--- src/rtl/neuron_mac_pkg.sv ---
// Fixed-point constants and FSM encodings shared by the neuron MAC and the
// activation stages that consume its Q8.24 output.
package neuron_mac_pkg;
    localparam int WIDTH_D = 32;
    localparam int FL_D    = 24;

    localparam logic [31:0] Q_ONE = 32'h0100_0000;
    localparam logic [31:0] Q_MAX = 32'h7FFF_FFFF;
    localparam logic [31:0] Q_MIN = 32'h8000_0000;

    typedef enum logic [1:0] {
        S_IDLE  = 2'd0,
        S_ACCUM = 2'd1,
        S_DRAIN = 2'd2,
        S_BIAS  = 2'd3
    } state_e;
endpackage

--- src/rtl/neuron_mac_reg.sv ---
// Plain enabled pipeline register with synchronous active-high clear.
module neuron_mac_reg #(
    parameter int W = 1
) (
    input  logic         clk_i,
    input  logic         rst_i,
    input  logic         en_i,
    input  logic [W-1:0] d_i,
    output logic [W-1:0] q_o
);
    always_ff @(posedge clk_i) begin
        if (rst_i)     q_o <= '0;
        else if (en_i) q_o <= d_i;
    end
endmodule

--- src/rtl/neuron_mac.sv ---
// Sequential x.w dot product plus bias, saturated to Q8.24, one pair per cycle.
module neuron_mac
    import neuron_mac_pkg::*;
#(
    parameter int WIDTH    = WIDTH_D,
    parameter int FL       = FL_D,
    parameter int N_INPUTS = 4
) (
    input  logic             clk,
    input  logic             rst,
    input  logic             en,
    input  logic             start,
    input  logic             in_valid,
    output logic             in_ready,
    input  logic [WIDTH-1:0] x_in,
    input  logic [WIDTH-1:0] w_in,
    input  logic [WIDTH-1:0] bias,
    output logic             busy,
    output logic             out_valid,
    output logic [WIDTH-1:0] y
);
    localparam int GUARD = $clog2(N_INPUTS) + 1;
    localparam int PW    = 2*WIDTH - FL;
    localparam int ACC_W = PW + GUARD;
    localparam int CNT_W = $clog2(N_INPUTS) + 1;

    state_e             state_q;
    logic [CNT_W-1:0]   count_q;
    logic [ACC_W-1:0]   acc_q;
    logic               busy_q, done_q;
    logic [WIDTH-1:0]   res_q;

    logic signed [2*WIDTH-1:0] prod_full;
    logic [PW-1:0]      prod_d, prod_q;
    logic               prod_v_q, accept, start_ok;
    logic [ACC_W-1:0]   sum;
    logic [ACC_W-WIDTH:0] sum_hi;
    logic [WIDTH-1:0]   res_sat, y_d;
    logic               unused_prod_lsbs;

    assign in_ready = en && (state_q == S_ACCUM);
    assign accept   = in_valid && in_ready;
    // Busy covers the out_valid cycle, yet a start there must still be honoured.
    assign start_ok = start && (state_q == S_IDLE) && (!busy_q || out_valid);
    assign busy     = busy_q;

    assign prod_full = $signed({{WIDTH{x_in[WIDTH-1]}}, x_in})
                     * $signed({{WIDTH{w_in[WIDTH-1]}}, w_in});
    assign prod_d           = prod_full[2*WIDTH-1:FL];
    assign unused_prod_lsbs = ^prod_full[FL-1:0];

    always_comb begin
        sum    = acc_q + {{(ACC_W-WIDTH){bias[WIDTH-1]}}, bias};
        sum_hi = sum[ACC_W-1:WIDTH-1];
        if (&sum_hi || !(|sum_hi)) res_sat = sum[WIDTH-1:0];
        else if (sum[ACC_W-1])     res_sat = {1'b1, {(WIDTH-1){1'b0}}};
        else                       res_sat = {1'b0, {(WIDTH-1){1'b1}}};
    end

    always_ff @(posedge clk) begin
        if (rst) begin
            state_q <= S_IDLE;
            count_q <= '0;
            acc_q   <= '0;
            busy_q  <= 1'b0;
            done_q  <= 1'b0;
            res_q   <= '0;
        end else if (en) begin
            done_q <= 1'b0;
            if (prod_v_q) acc_q  <= acc_q + {{GUARD{prod_q[PW-1]}}, prod_q};
            if (out_valid) busy_q <= 1'b0;
            case (state_q)
                S_IDLE: if (start_ok) begin
                    acc_q   <= '0;
                    count_q <= '0;
                    busy_q  <= 1'b1;
                    state_q <= S_ACCUM;
                end
                S_ACCUM: if (accept) begin
                    count_q <= count_q + CNT_W'(1);
                    if (count_q == CNT_W'(N_INPUTS-1)) state_q <= S_DRAIN;
                end
                S_DRAIN: state_q <= S_BIAS;
                S_BIAS: begin
                    res_q   <= res_sat;
                    done_q  <= 1'b1;
                    state_q <= S_IDLE;
                end
                default: state_q <= S_IDLE;
            endcase
        end
    end

    assign y_d = done_q ? res_q : y;

    neuron_mac_reg #(.W(PW)) u_prod (
        .clk_i(clk), .rst_i(rst), .en_i(en), .d_i(prod_d), .q_o(prod_q)
    );
    neuron_mac_reg #(.W(1)) u_prod_v (
        .clk_i(clk), .rst_i(rst), .en_i(en), .d_i(accept), .q_o(prod_v_q)
    );
    neuron_mac_reg #(.W(WIDTH)) u_y (
        .clk_i(clk), .rst_i(rst), .en_i(en), .d_i(y_d), .q_o(y)
    );
    neuron_mac_reg #(.W(1)) u_out_valid (
        .clk_i(clk), .rst_i(rst), .en_i(en), .d_i(done_q), .q_o(out_valid)
    );
endmodule

--- config.mk ---
export PLATFORM = asap7
export DESIGN_NAME = neuron_mac
export DESIGN_NICKNAME = d
export VERILOG_FILES = /design/src/rtl/neuron_mac_pkg.sv /design/src/rtl/neuron_mac_reg.sv /design/src/rtl/neuron_mac.sv
export SDC_FILE = /design/constraint.sdc
export NUM_CORES = 2
export LEC_CHECK = 0
export BUFFER_PORTS_ARGS = -buffer_cell BUFx2_ASAP7_75t_R
export CAP_MARGIN = 20
export CORE_ASPECT_RATIO = 0.6
export CORE_MARGIN = 2
export CORE_UTILIZATION = 30
export CORNER = BC
export DETAILED_ROUTE_END_ITERATION = 6
export PLACE_DENSITY = 0.58
export SLEW_MARGIN = 0
export SYNTH_ARGS = -nofsm -noshare
export SYNTH_HDL_FRONTEND = slang
export SYNTH_HIERARCHICAL = 1
export SYNTH_MINIMUM_KEEP_SIZE = 0
export SYNTH_SLANG_ARGS = --single-unit
--- constraint.sdc ---
# times in ps, capacitances in fF
create_clock -name clk -period 860 [get_ports clk]
set_input_delay 86 -clock clk [delete_from_list [all_inputs] [get_ports clk]]
set_output_delay 86 -clock clk [all_outputs]
set_load 3 [all_outputs]
--- asap7_excerpts/config.mk ---
# From asap7/config.mk (excerpt)
# A value set with ?= is a default, which the design's own settings replace.
export DONT_USE_CELLS          = *x1p*_ASAP7* *xp*_ASAP7*
export DONT_USE_CELLS          += SDF* ICG*
export MIN_ROUTING_LAYER       ?= M2
export MIN_CLK_ROUTING_LAYER   ?= M4
export MAX_ROUTING_LAYER       ?= M7
--- asap7_excerpts/tech.lef ---
# From asap7/lef/asap7_tech_1x_201209.lef (excerpt)
LAYER M2
  TYPE ROUTING ;
  DIRECTION HORIZONTAL ;
  WIDTH 0.018 ;
  PITCH 0.045 0.036 ;
END M2
LAYER M3
  TYPE ROUTING ;
  DIRECTION VERTICAL ;
  PITCH 0.036 ;
  WIDTH 0.018 ;
END M3
LAYER M4
  TYPE ROUTING ;
  DIRECTION HORIZONTAL ;
  PITCH 0.048 ;
  WIDTH 0.024 ;
END M4
LAYER M5
  TYPE ROUTING ;
  DIRECTION VERTICAL ;
  PITCH 0.048 ;
  WIDTH 0.024 ;
END M5
LAYER M6
  TYPE ROUTING ;
  DIRECTION HORIZONTAL ;
  PITCH 0.064 ;
  WIDTH 0.032 ;
END M6
LAYER M7
  TYPE ROUTING ;
  DIRECTION VERTICAL ;
  PITCH 0.064 ;
  WIDTH 0.032 ;
  TYPE ROUTING ;
  DIRECTION VERTICAL ;
END M7
# From asap7/lef/asap7sc7p5t_28_R_1x_220121a.lef (excerpt)
SITE asap7sc7p5t
  CLASS CORE ;
  SIZE 0.054 BY 0.270 ;
END asap7sc7p5t
--- asap7_excerpts/setRC.tcl ---
# From asap7/setRC.tcl (excerpt)
# Resistance in kohm and capacitance in fF, per um of wire. Final timing uses extracted values instead.
set_layer_rc -layer M2 -resistance 4.62311E-02 -capacitance 1.84542E-01
set_layer_rc -layer M3 -resistance 3.63251E-02 -capacitance 1.53955E-01
set_layer_rc -layer M4 -resistance 2.03083E-02 -capacitance 1.89434E-01
set_layer_rc -layer M5 -resistance 1.93005E-02 -capacitance 1.71593E-01
set_layer_rc -layer M6 -resistance 1.18619E-02 -capacitance 1.76146E-01
set_layer_rc -layer M7 -resistance 1.25311E-02 -capacitance 1.47030E-01
set_wire_rc -signal -resistance 3.23151E-02 -capacitance 1.73323E-01
set_wire_rc -clock -resistance 5.13971E-02 -capacitance 1.44549E-01
--- asap7_excerpts/cells.lib ---
/* Parts of the Liberty data used for synthesis and timing (excerpt, values as in the source).
   Cells: for some kinds of gate, the type with the most instances after synthesis. It also covers
   part of the worst setup path after synthesis. Delay tables are given for some arcs of that path.
   Of an arc's conditions, only those that set its delay on the path are kept. Further tables are
   examples, with their first few index points only. Units and nominal conditions, the same in each
   file, are given once. Other cells, attributes and tables are omitted. */
/* asap7/lib/NLDM/asap7sc7p5t_INVBUF_RVT_FF_nldm_220122.lib.gz */
library (asap7sc7p5t_INVBUF_RVT_FF_nldm_211120) {
  delay_model : table_lookup;
  capacitive_load_unit (1,ff);
  leakage_power_unit : "1pW";
  time_unit : "1ps";
  voltage_unit : "1V";
  nom_temperature : 0;
  nom_voltage : 0.77;
  operating_conditions (PVT_0P77V_0C) {
    process : 1;
    temperature : 0;
    voltage : 0.77;
  }
  cell (INVx1_ASAP7_75t_R) {
    area : 0.04374;
    leakage_power () {
      value : 32.6162;
    }
    pin (Y) {
      direction : output;
      function : "!A";
    }
    pin (A) {
      direction : input;
      capacitance : 0.683716;
      rise_capacitance : 0.683678;
      fall_capacitance : 0.683716;
    }
  }
}
/* asap7/lib/NLDM/asap7sc7p5t_OA_RVT_FF_nldm_211120.lib.gz */
library (asap7sc7p5t_OA_RVT_FF_nldm_211120) {
  lu_table_template (delay_template_7x7_x1) {
    variable_1 : input_net_transition;
    variable_2 : total_output_net_capacitance;
  }
  cell (OA21x2_ASAP7_75t_R) {
    area : 0.10206;
    pin (Y) {
      direction : output;
      function : "(A1 * B) + (A2 * B)";
      timing () {
        related_pin : "B";
        timing_sense : positive_unate;
        timing_type : combinational;
        when : "(A1 * !A2)";
        cell_rise (delay_template_7x7_x1) {
          index_1 ("5, 10, 20, 40, 80, 160, 320");
          index_2 ("1.44, 2.88, 5.76, 11.52, 23.04, 46.08, 92.16");
          values ( \
            "16.2206, 18.7715, 23.1502, 31.1067, 46.4611, 76.8978, 137.659", \
            "17.1387, 19.688, 24.067, 32.0298, 47.3849, 77.8255, 138.587", \
            "18.9316, 21.4773, 25.8598, 33.8223, 49.1643, 79.6105, 140.368", \
            "21.713, 24.3251, 28.7729, 36.8195, 52.1936, 82.6403, 143.418", \
            "25.7161, 28.3808, 32.8934, 40.9589, 56.4464, 86.9932, 147.727", \
            "31.0501, 33.8855, 38.5195, 46.6284, 62.1785, 92.6434, 153.608", \
            "37.5161, 40.666, 45.6937, 54.1401, 69.7116, 100.244, 161.192" \
          );
        }
      }
    }
    pin (A1) {
      direction : input;
      capacitance : 0.618357;
      rise_capacitance : 0.61012;
      fall_capacitance : 0.618357;
    }
    pin (A2) {
      direction : input;
      capacitance : 0.64849;
      rise_capacitance : 0.64849;
      fall_capacitance : 0.648421;
    }
    pin (B) {
      direction : input;
      capacitance : 0.636321;
      rise_capacitance : 0.636321;
      fall_capacitance : 0.629252;
    }
  }
}
/* asap7/lib/NLDM/asap7sc7p5t_SIMPLE_RVT_FF_nldm_211120.lib.gz */
library (asap7sc7p5t_SIMPLE_RVT_FF_nldm_250407) {
  lu_table_template (delay_template_7x7) {
    variable_1 : input_net_transition;
    variable_2 : total_output_net_capacitance;
  }
  power_lut_template (power_template_7x7) {
    variable_1 : input_transition_time;
    variable_2 : total_output_net_capacitance;
  }
  cell (AND2x2_ASAP7_75t_R) {
    area : 0.08748;
    cell_leakage_power : 91.3895;
    leakage_power () {
      value : 91.3895;
    }
    pin (Y) {
      direction : output;
      function : "(A * B)";
      timing () {
        related_pin : "B";
        timing_sense : positive_unate;
        timing_type : combinational;
        cell_rise (delay_template_7x7) {
          index_1 ("5, 10, 20, 40, 80, 160, 320");
          index_2 ("1.44, 2.88, 5.76, 11.52, 23.04, 46.08, 92.16");
          values ( \
            "14.5526, 17.064, 21.3821, 29.3052, 44.6323, 75.0805, 135.871", \
            "16.0074, 18.5079, 22.8394, 30.7643, 46.0984, 76.553, 137.348", \
            "18.674, 21.1732, 25.5252, 33.439, 48.7714, 79.2408, 140.036", \
            "22.2, 24.7497, 29.1523, 37.1895, 52.5519, 83.0027, 143.811", \
            "26.787, 29.3834, 33.8191, 41.8233, 57.2419, 87.7866, 148.593", \
            "32.2677, 35.0826, 39.6322, 47.6557, 62.9111, 93.4601, 154.605", \
            "38.3376, 41.5458, 46.4652, 54.6509, 69.957, 100.328, 161.188" \
          );
        }
      }
    }
    pin (A) {
      direction : input;
      capacitance : 0.565527;
      rise_capacitance : 0.565527;
      fall_capacitance : 0.554236;
    }
    pin (B) {
      direction : input;
      capacitance : 0.577011;
      rise_capacitance : 0.576139;
      fall_capacitance : 0.577011;
    }
  }
  cell (FAx1_ASAP7_75t_R) {
    area : 0.20412;
    cell_leakage_power : 145.43;
    leakage_power () {
      value : 145.43;
    }
    pin (CON) {
      direction : output;
      function : "(!A * !B) + (!A * !CI) + (!B * !CI)";
      internal_power () {
        related_pin : "CI";
        rise_power (power_template_7x7) {
          index_1 ("5, 10, 20");
          index_2 ("0.72, 1.44, 2.88");
          values ( \
            "0.563796, 0.567679, 0.570539", \
            "0.555499, 0.561588, 0.566847", \
            "0.542444, 0.551325, 0.55994" \
          );
        }
      }
    }
    pin (SN) {
      direction : output;
      function : "(A * B * !CI) + (A * !B * CI) + (!A * B * CI) + (!A * !B * !CI)";
      timing () {
        related_pin : "A";
        timing_sense : positive_unate;
        timing_type : combinational;
        when : "(B * !CI)";
        cell_fall (delay_template_7x7) {
          index_1 ("5, 10, 20, 40, 80, 160, 320");
          index_2 ("0.72, 1.44, 2.88, 5.76, 11.52, 23.04, 46.08");
          values ( \
            "26.9074, 35.9573, 53.8866, 89.5446, 160.719, 303.03, 587.386", \
            "28.2328, 37.3191, 55.275, 90.941, 162.141, 304.508, 589.011", \
            "30.541, 39.719, 57.7367, 93.4378, 164.741, 307.017, 591.633", \
            "34.4299, 43.9708, 62.355, 98.2969, 169.592, 311.942, 596.311", \
            "40.7412, 51.1259, 70.4789, 107.418, 179.176, 321.575, 606.08", \
            "49.6909, 61.5897, 83.4369, 123.359, 197.517, 340.925, 625.303", \
            "63.1944, 77.2056, 102.421, 147.541, 228.737, 377.575, 664.641" \
          );
        }
      }
      timing () {
        related_pin : "A";
        timing_sense : non_unate;
        timing_type : combinational;
        cell_fall (delay_template_7x7) {
          index_1 ("5, 10, 20, 40, 80, 160, 320");
          index_2 ("0.72, 1.44, 2.88, 5.76, 11.52, 23.04, 46.08");
          values ( \
            "26.9074, 35.9573, 53.8866, 89.5446, 160.719, 303.03, 587.386", \
            "28.2328, 37.3191, 55.275, 90.941, 162.141, 304.508, 589.011", \
            "30.541, 39.719, 57.7367, 93.4378, 164.741, 307.017, 591.633", \
            "34.4299, 43.9708, 62.355, 98.2969, 169.592, 311.942, 596.311", \
            "40.7412, 51.1259, 70.4789, 107.418, 179.176, 321.575, 606.08", \
            "49.6909, 61.5897, 83.4369, 123.359, 197.517, 340.925, 625.303", \
            "63.1944, 77.2056, 102.421, 147.541, 228.737, 377.575, 664.641" \
          );
        }
      }
    }
    pin (A) {
      direction : input;
      capacitance : 2.04328;
      rise_capacitance : 2.04328;
      fall_capacitance : 2.0414;
    }
    pin (B) {
      direction : input;
      capacitance : 2.24198;
      rise_capacitance : 2.23871;
      fall_capacitance : 2.24198;
    }
    pin (CI) {
      direction : input;
      capacitance : 1.65129;
      rise_capacitance : 1.64904;
      fall_capacitance : 1.65129;
    }
  }
}
Cells and area after synthesis, for the excerpt's cell types
- cells by type (cell ; count ; area of all instances (um2)):
    INVx1 ; 2104 ; 92.029
    AND2x2 ; 1114 ; 97.453
    FAx1 ; 1032 ; 210.652
    OA21x2 ; 124 ; 12.655
    other types (45) ; 2295 ; 282.079
    total ; 6669 ; 694.868

Slew, load and delay along the worst setup path after synthesis
Ideal clock, no wire load.
- path kind: input port to flip-flop
- input arrival: 86.0 ps
- arcs (cell ; arc ; transitions ; input slew (ps) ; load (fF) ; arc delay (ps)):
    BUFx2 ; A->Y ; rise->rise ; 0.0 ; 6.07 ; 18.1
    BUFx2 ; A->Y ; rise->rise ; 20.9 ; 7.21 ; 25.6
    BUFx2 ; A->Y ; rise->rise ; 24.4 ; 6.57 ; 25.4
    BUFx2 ; A->Y ; rise->rise ; 22.6 ; 7.28 ; 26.0
    BUFx2 ; A->Y ; rise->rise ; 24.7 ; 5.82 ; 24.5
    AND2x2 ; B->Y ; rise->rise ; 20.5 ; 4.28 ; 23.4
    FAx1 ; B->SN ; rise->fall ; 16.9 ; 2.24 ; 48.6
    FAx1 ; B->CON ; fall->rise ; 38.6 ; 2.24 ; 33.1
    FAx1 ; CON->SN ; rise->fall ; 44.9 ; 2.04 ; 21.2
    FAx1 ; A->SN ; fall->fall ; 39.1 ; 0.68 ; 33.8
    INVx1 ; A->Y ; fall->rise ; 25.9 ; 2.04 ; 14.8
    FAx1 ; A->SN ; rise->fall ; 18.5 ; 0.68 ; 29.7
    [... 9 more ...] ; n/a ; n/a ; n/a ; n/a ; n/a
    MAJx2 ; C->Y ; fall->fall ; 8.4 ; 1.52 ; 20.5
    MAJx2 ; C->Y ; fall->fall ; 10.1 ; 1.08 ; 20.2
    MAJx2 ; C->Y ; fall->fall ; 9.4 ; 1.18 ; 20.2
    AND2x2 ; A->Y ; fall->fall ; 10.5 ; 2.42 ; 18.2
    AOI22x1 ; A2->Y ; fall->rise ; 9.6 ; 0.64 ; 9.5
    OA21x2 ; B->Y ; rise->rise ; 14.0 ; 1.72 ; 18.3
    AO21x1 ; A2->Y ; rise->rise ; 9.6 ; 2.64 ; 19.3
    AOI221x1 ; B2->Y ; rise->fall ; 18.6 ; 2.11 ; 18.4
    OA211x2 ; A1->Y ; fall->fall ; 30.7 ; 1.08 ; 27.0
    XOR2x2 ; B->Y ; fall->rise ; 10.3 ; 1.08 ; 24.8
    NAND2x1 ; B->Y ; rise->fall ; 8.0 ; 1.24 ; 7.0
    AOI21x1 ; A1->Y ; fall->rise ; 9.4 ; 0.62 ; 7.6
- arrival time: 847.9 ps
- required time: 846.1 ps
- path slack: -1.8 ps

==> impl_metrics.toml <==
[clocking]
cts_buffers = 17
clk_latency_ps = 58
clock-sinks = 156
h-tree-depth = 4
cts_resized = 0
cts_root_buffer = "BUFx16f"
clk_pin_slew_worst_paths_ps = 11
clk_path_buf_depth = 2
cts_tree = "built"
cts_hold_buf = 0
cts_setup_buffers = 0

[sta]
max-slew-margin-rel_pct = -0.939
setup_violations = 0
post-route-min-period_ps = 835
hold_viol_final = 0
post-route-period-util_pct = 97.1
clock_skew_ps = 9.60
worstMarginPinSlew_ps = 323
fmaxAchievable_ghz = 1.20
drv_slew = 15
tns_ps = 0
rsz0062_at_grt = "false"

[placement]
post-dp-hpwl_mm = 15.8
io_buffer_count = 135
gp_congestion = 0.623

[drt]
drt-pass1-iter-count = 5
dr_wl_m3_mm = 6.89
m4_length_mm = 3.51
ant_nets = 0
via_per_inst = 7.01
wl_m2_mm = 7.50
wl_mm = 18.1
drc = 0
avgRoutedWirePerCell_um = 2.54
vias = 50000
highest_layer = "M6"
first_iter_violations = 1376

[synthesis]
ys.flop_type = "DFFHQNx1"
ys_types = 49
yosysSeqAreaShare_pct = 6.55
postSynthCellCount = 6669
synth_area_um2 = 695
ys_ff_latch = 156
ys_warn_count = 36
syn_nets = 7802
async_flop_share_pct = 0
avgSynthCellArea_um2 = 0.104

[cells_and_area]
area_delta_synth_final_pct = 3.86
n_fill_cell = 10700
drive_gt1_share_pct = 36.3
nets = 7838
antenna_cells = 0

[die]
fp.dieArea_um2 = 2730
initial_core_util_pct = 30.3
die-width_um = 66.1
rows = 137
die_h_um = 41.3
core_um2 = 2300
ios = 136

[setup_path]
cp_slowest_cell = "FAx1"
crit_required_ps = 897
worst_setup_path_end_kind = "register"
path_max_fanout = 26
path_buf_inv = 11
cpPeakStageDelay_ps = 57
critical-path-top-delay-family = "adder cells"
cp-start-kind = "primary input"
worstSetupPathType = "primary input to register"
cp.arrival_ps = 872

[global_route]
grt_max_degree = 114
grt_pass1_wl_mm = 27.4
grt_pass1_vias = 45900
grtUsageTotal_pct = 7.96
overflow = 0

[hold_path]
hp-class = "register to register"

[run_status]
violations = "slew limit"
status = "finished, violations left"

[job]
cap_violations = 0
[layout by cell type (no fill, tap or decap), types with 3 or more instances in the layout]
cell / instances
OR3x1: 44
INVx1: 2104
INVx3: 3
AO31x2: 4
OR5x1: 11
AO22x1: 9
MAJx2: 139
AND4x1: 42
OA22x2: 5
AOI21x1: 110
INVx6: 3
AO32x1: 13
OA211x2: 68
FAx1: 1032
OA31x2: 10
DFFHQNx1: 155
NOR2x1: 124
OR2x2: 151
NAND3x1: 4
BUFx2: 133
AO221x1: 21
OR2x4: 5
AOI22x1: 3
AND3x1: 106
BUFx6f: 34
OR4x1: 8
NAND2x1: 265
BUFx3: 174
AND2x2: 1114
OAI22x1: 8
XNOR2x1: 4
XOR2x2: 138
AO21x1: 172
AOI211x1: 4
XNOR2x2: 296
BUFx24: 19
OAI21x1: 34
AND5x1: 3
OA21x2: 124
[layer usage]
| metal | global-route usage, % | vias to the layer above |
|---|---|---|
| M5 | 0.558 | 8 |
| M1 | - | 16900 |
| M4 | 4.99 | 189 |
| M3 | 12.3 | 4000 |
| M7 | 0 | - |
| M6 | 0 | 0 |
| M2 | 21.7 | 28900 |
[flip-flops by register name, indices dropped and copies added, names as in the netlist]
name             flops
res_q               32
busy                 1
u_prod_v/q_o         1
count_q              3
u_prod/q_o          40
state_q              2
u_out_valid/q_o      1
done_q               1
u_y/q_o             32
acc_q               43
[synth_stat cells, types with 8 or more instances]
library cell  number  area [µm²]
AO22x1             9        1.18
OAI21x1           34        3.97
OR3x1             44        3.85
FAx1            1032         211
XOR2x2           138        22.1
BUFx2            290        21.1
OR5x1             11        1.28
MAJx2            139        18.2
NOR2x1           124        10.8
INVx1           2104        92.0
DFFHQNx1         156        45.5
OAI22x1            8        1.17
BUFx3              9       0.787
AO221x1           21        3.06
AND3x1           106        9.27
OA31x2            10        2.19
AND4x1            42        4.29
OA211x2           68        7.93
OA21x2           124        12.7
AND2x2          1114        97.5
BUFx6f            18        2.62
AOI21x1          110        12.8
OR4x1              8       0.816
AO32x1            13        1.52
AO21x1           172        15.0
NAND2x1          265        23.2
XNOR2x2          296        47.5
OR2x2            151        13.2
[logic make-up (layout without fill, tap and decap cells)]
kind of cell	count (synthesis)	after routing	share of synthesized area, %
AOI/OAI and AO/OA	593	593	9.46
DFF	156	156	6.55
xor gates and xnor gates	438	438	10.1
and+or+nand+nor	1881	1881	23.9
adders and majority gates	1171	1171	32.9
buffers and inverters	2430	2479	17.0
[through the flow]
| stage | hold WS (ps) | utilization [%] | std cells | worst slack, ps | area [µm²] |
|---|---|---|---|---|---|
| floorplan | 45.3 | - | 6669 | 4.27 | 695 |
| global placement | 46.0 | 31.0 | 7099 | -7.78 | 711 |
| detailed placement | 46.0 | 31.0 | 7099 | -7.40 | 711 |
| CTS | 46.8 | 31.4 | 7131 | 43.0 | 722 |
| global route | 47.8 | 31.4 | 7131 | 6.94 | 722 |
| finish | 46.6 | 31.4 | 7131 | 24.7 | 722 |
[final cells by class]
type,instances,area [µm²],area share (%)
repair buffers,342,30.0,4.15
clock inverters,9,1.62,0.224
well taps,413,12.0,1.67
inverters,2105,92.1,12.8
flip-flops and latches,156,45.5,6.31
multi-input cells,4083,531,73.6
clock buffers,23,9.21,1.28
[worst paths after layout]
path                             startpoint              to  slack, ps  depth (start not counted)
worst max-delay path                w_in[8]  u_prod/q_o[37]         25                         32
worst min register to register  u_y/q_o[11]     u_y/q_o[11]         47                          2
worst min-delay path            u_y/q_o[11]     u_y/q_o[11]         47                          2
worst max register to register     acc_q[0]        res_q[5]        278                         21
[tightest hold or removal path, delay by kind of cell (launching register included)]
family          cells  cell delay [ps]
compound gates      1                6
flops               1               36
simple gates        1               15
Power is left out: the tool's default activity adds up to more than one toggle a clock period on the data nets, which glitch-free logic cannot reach.
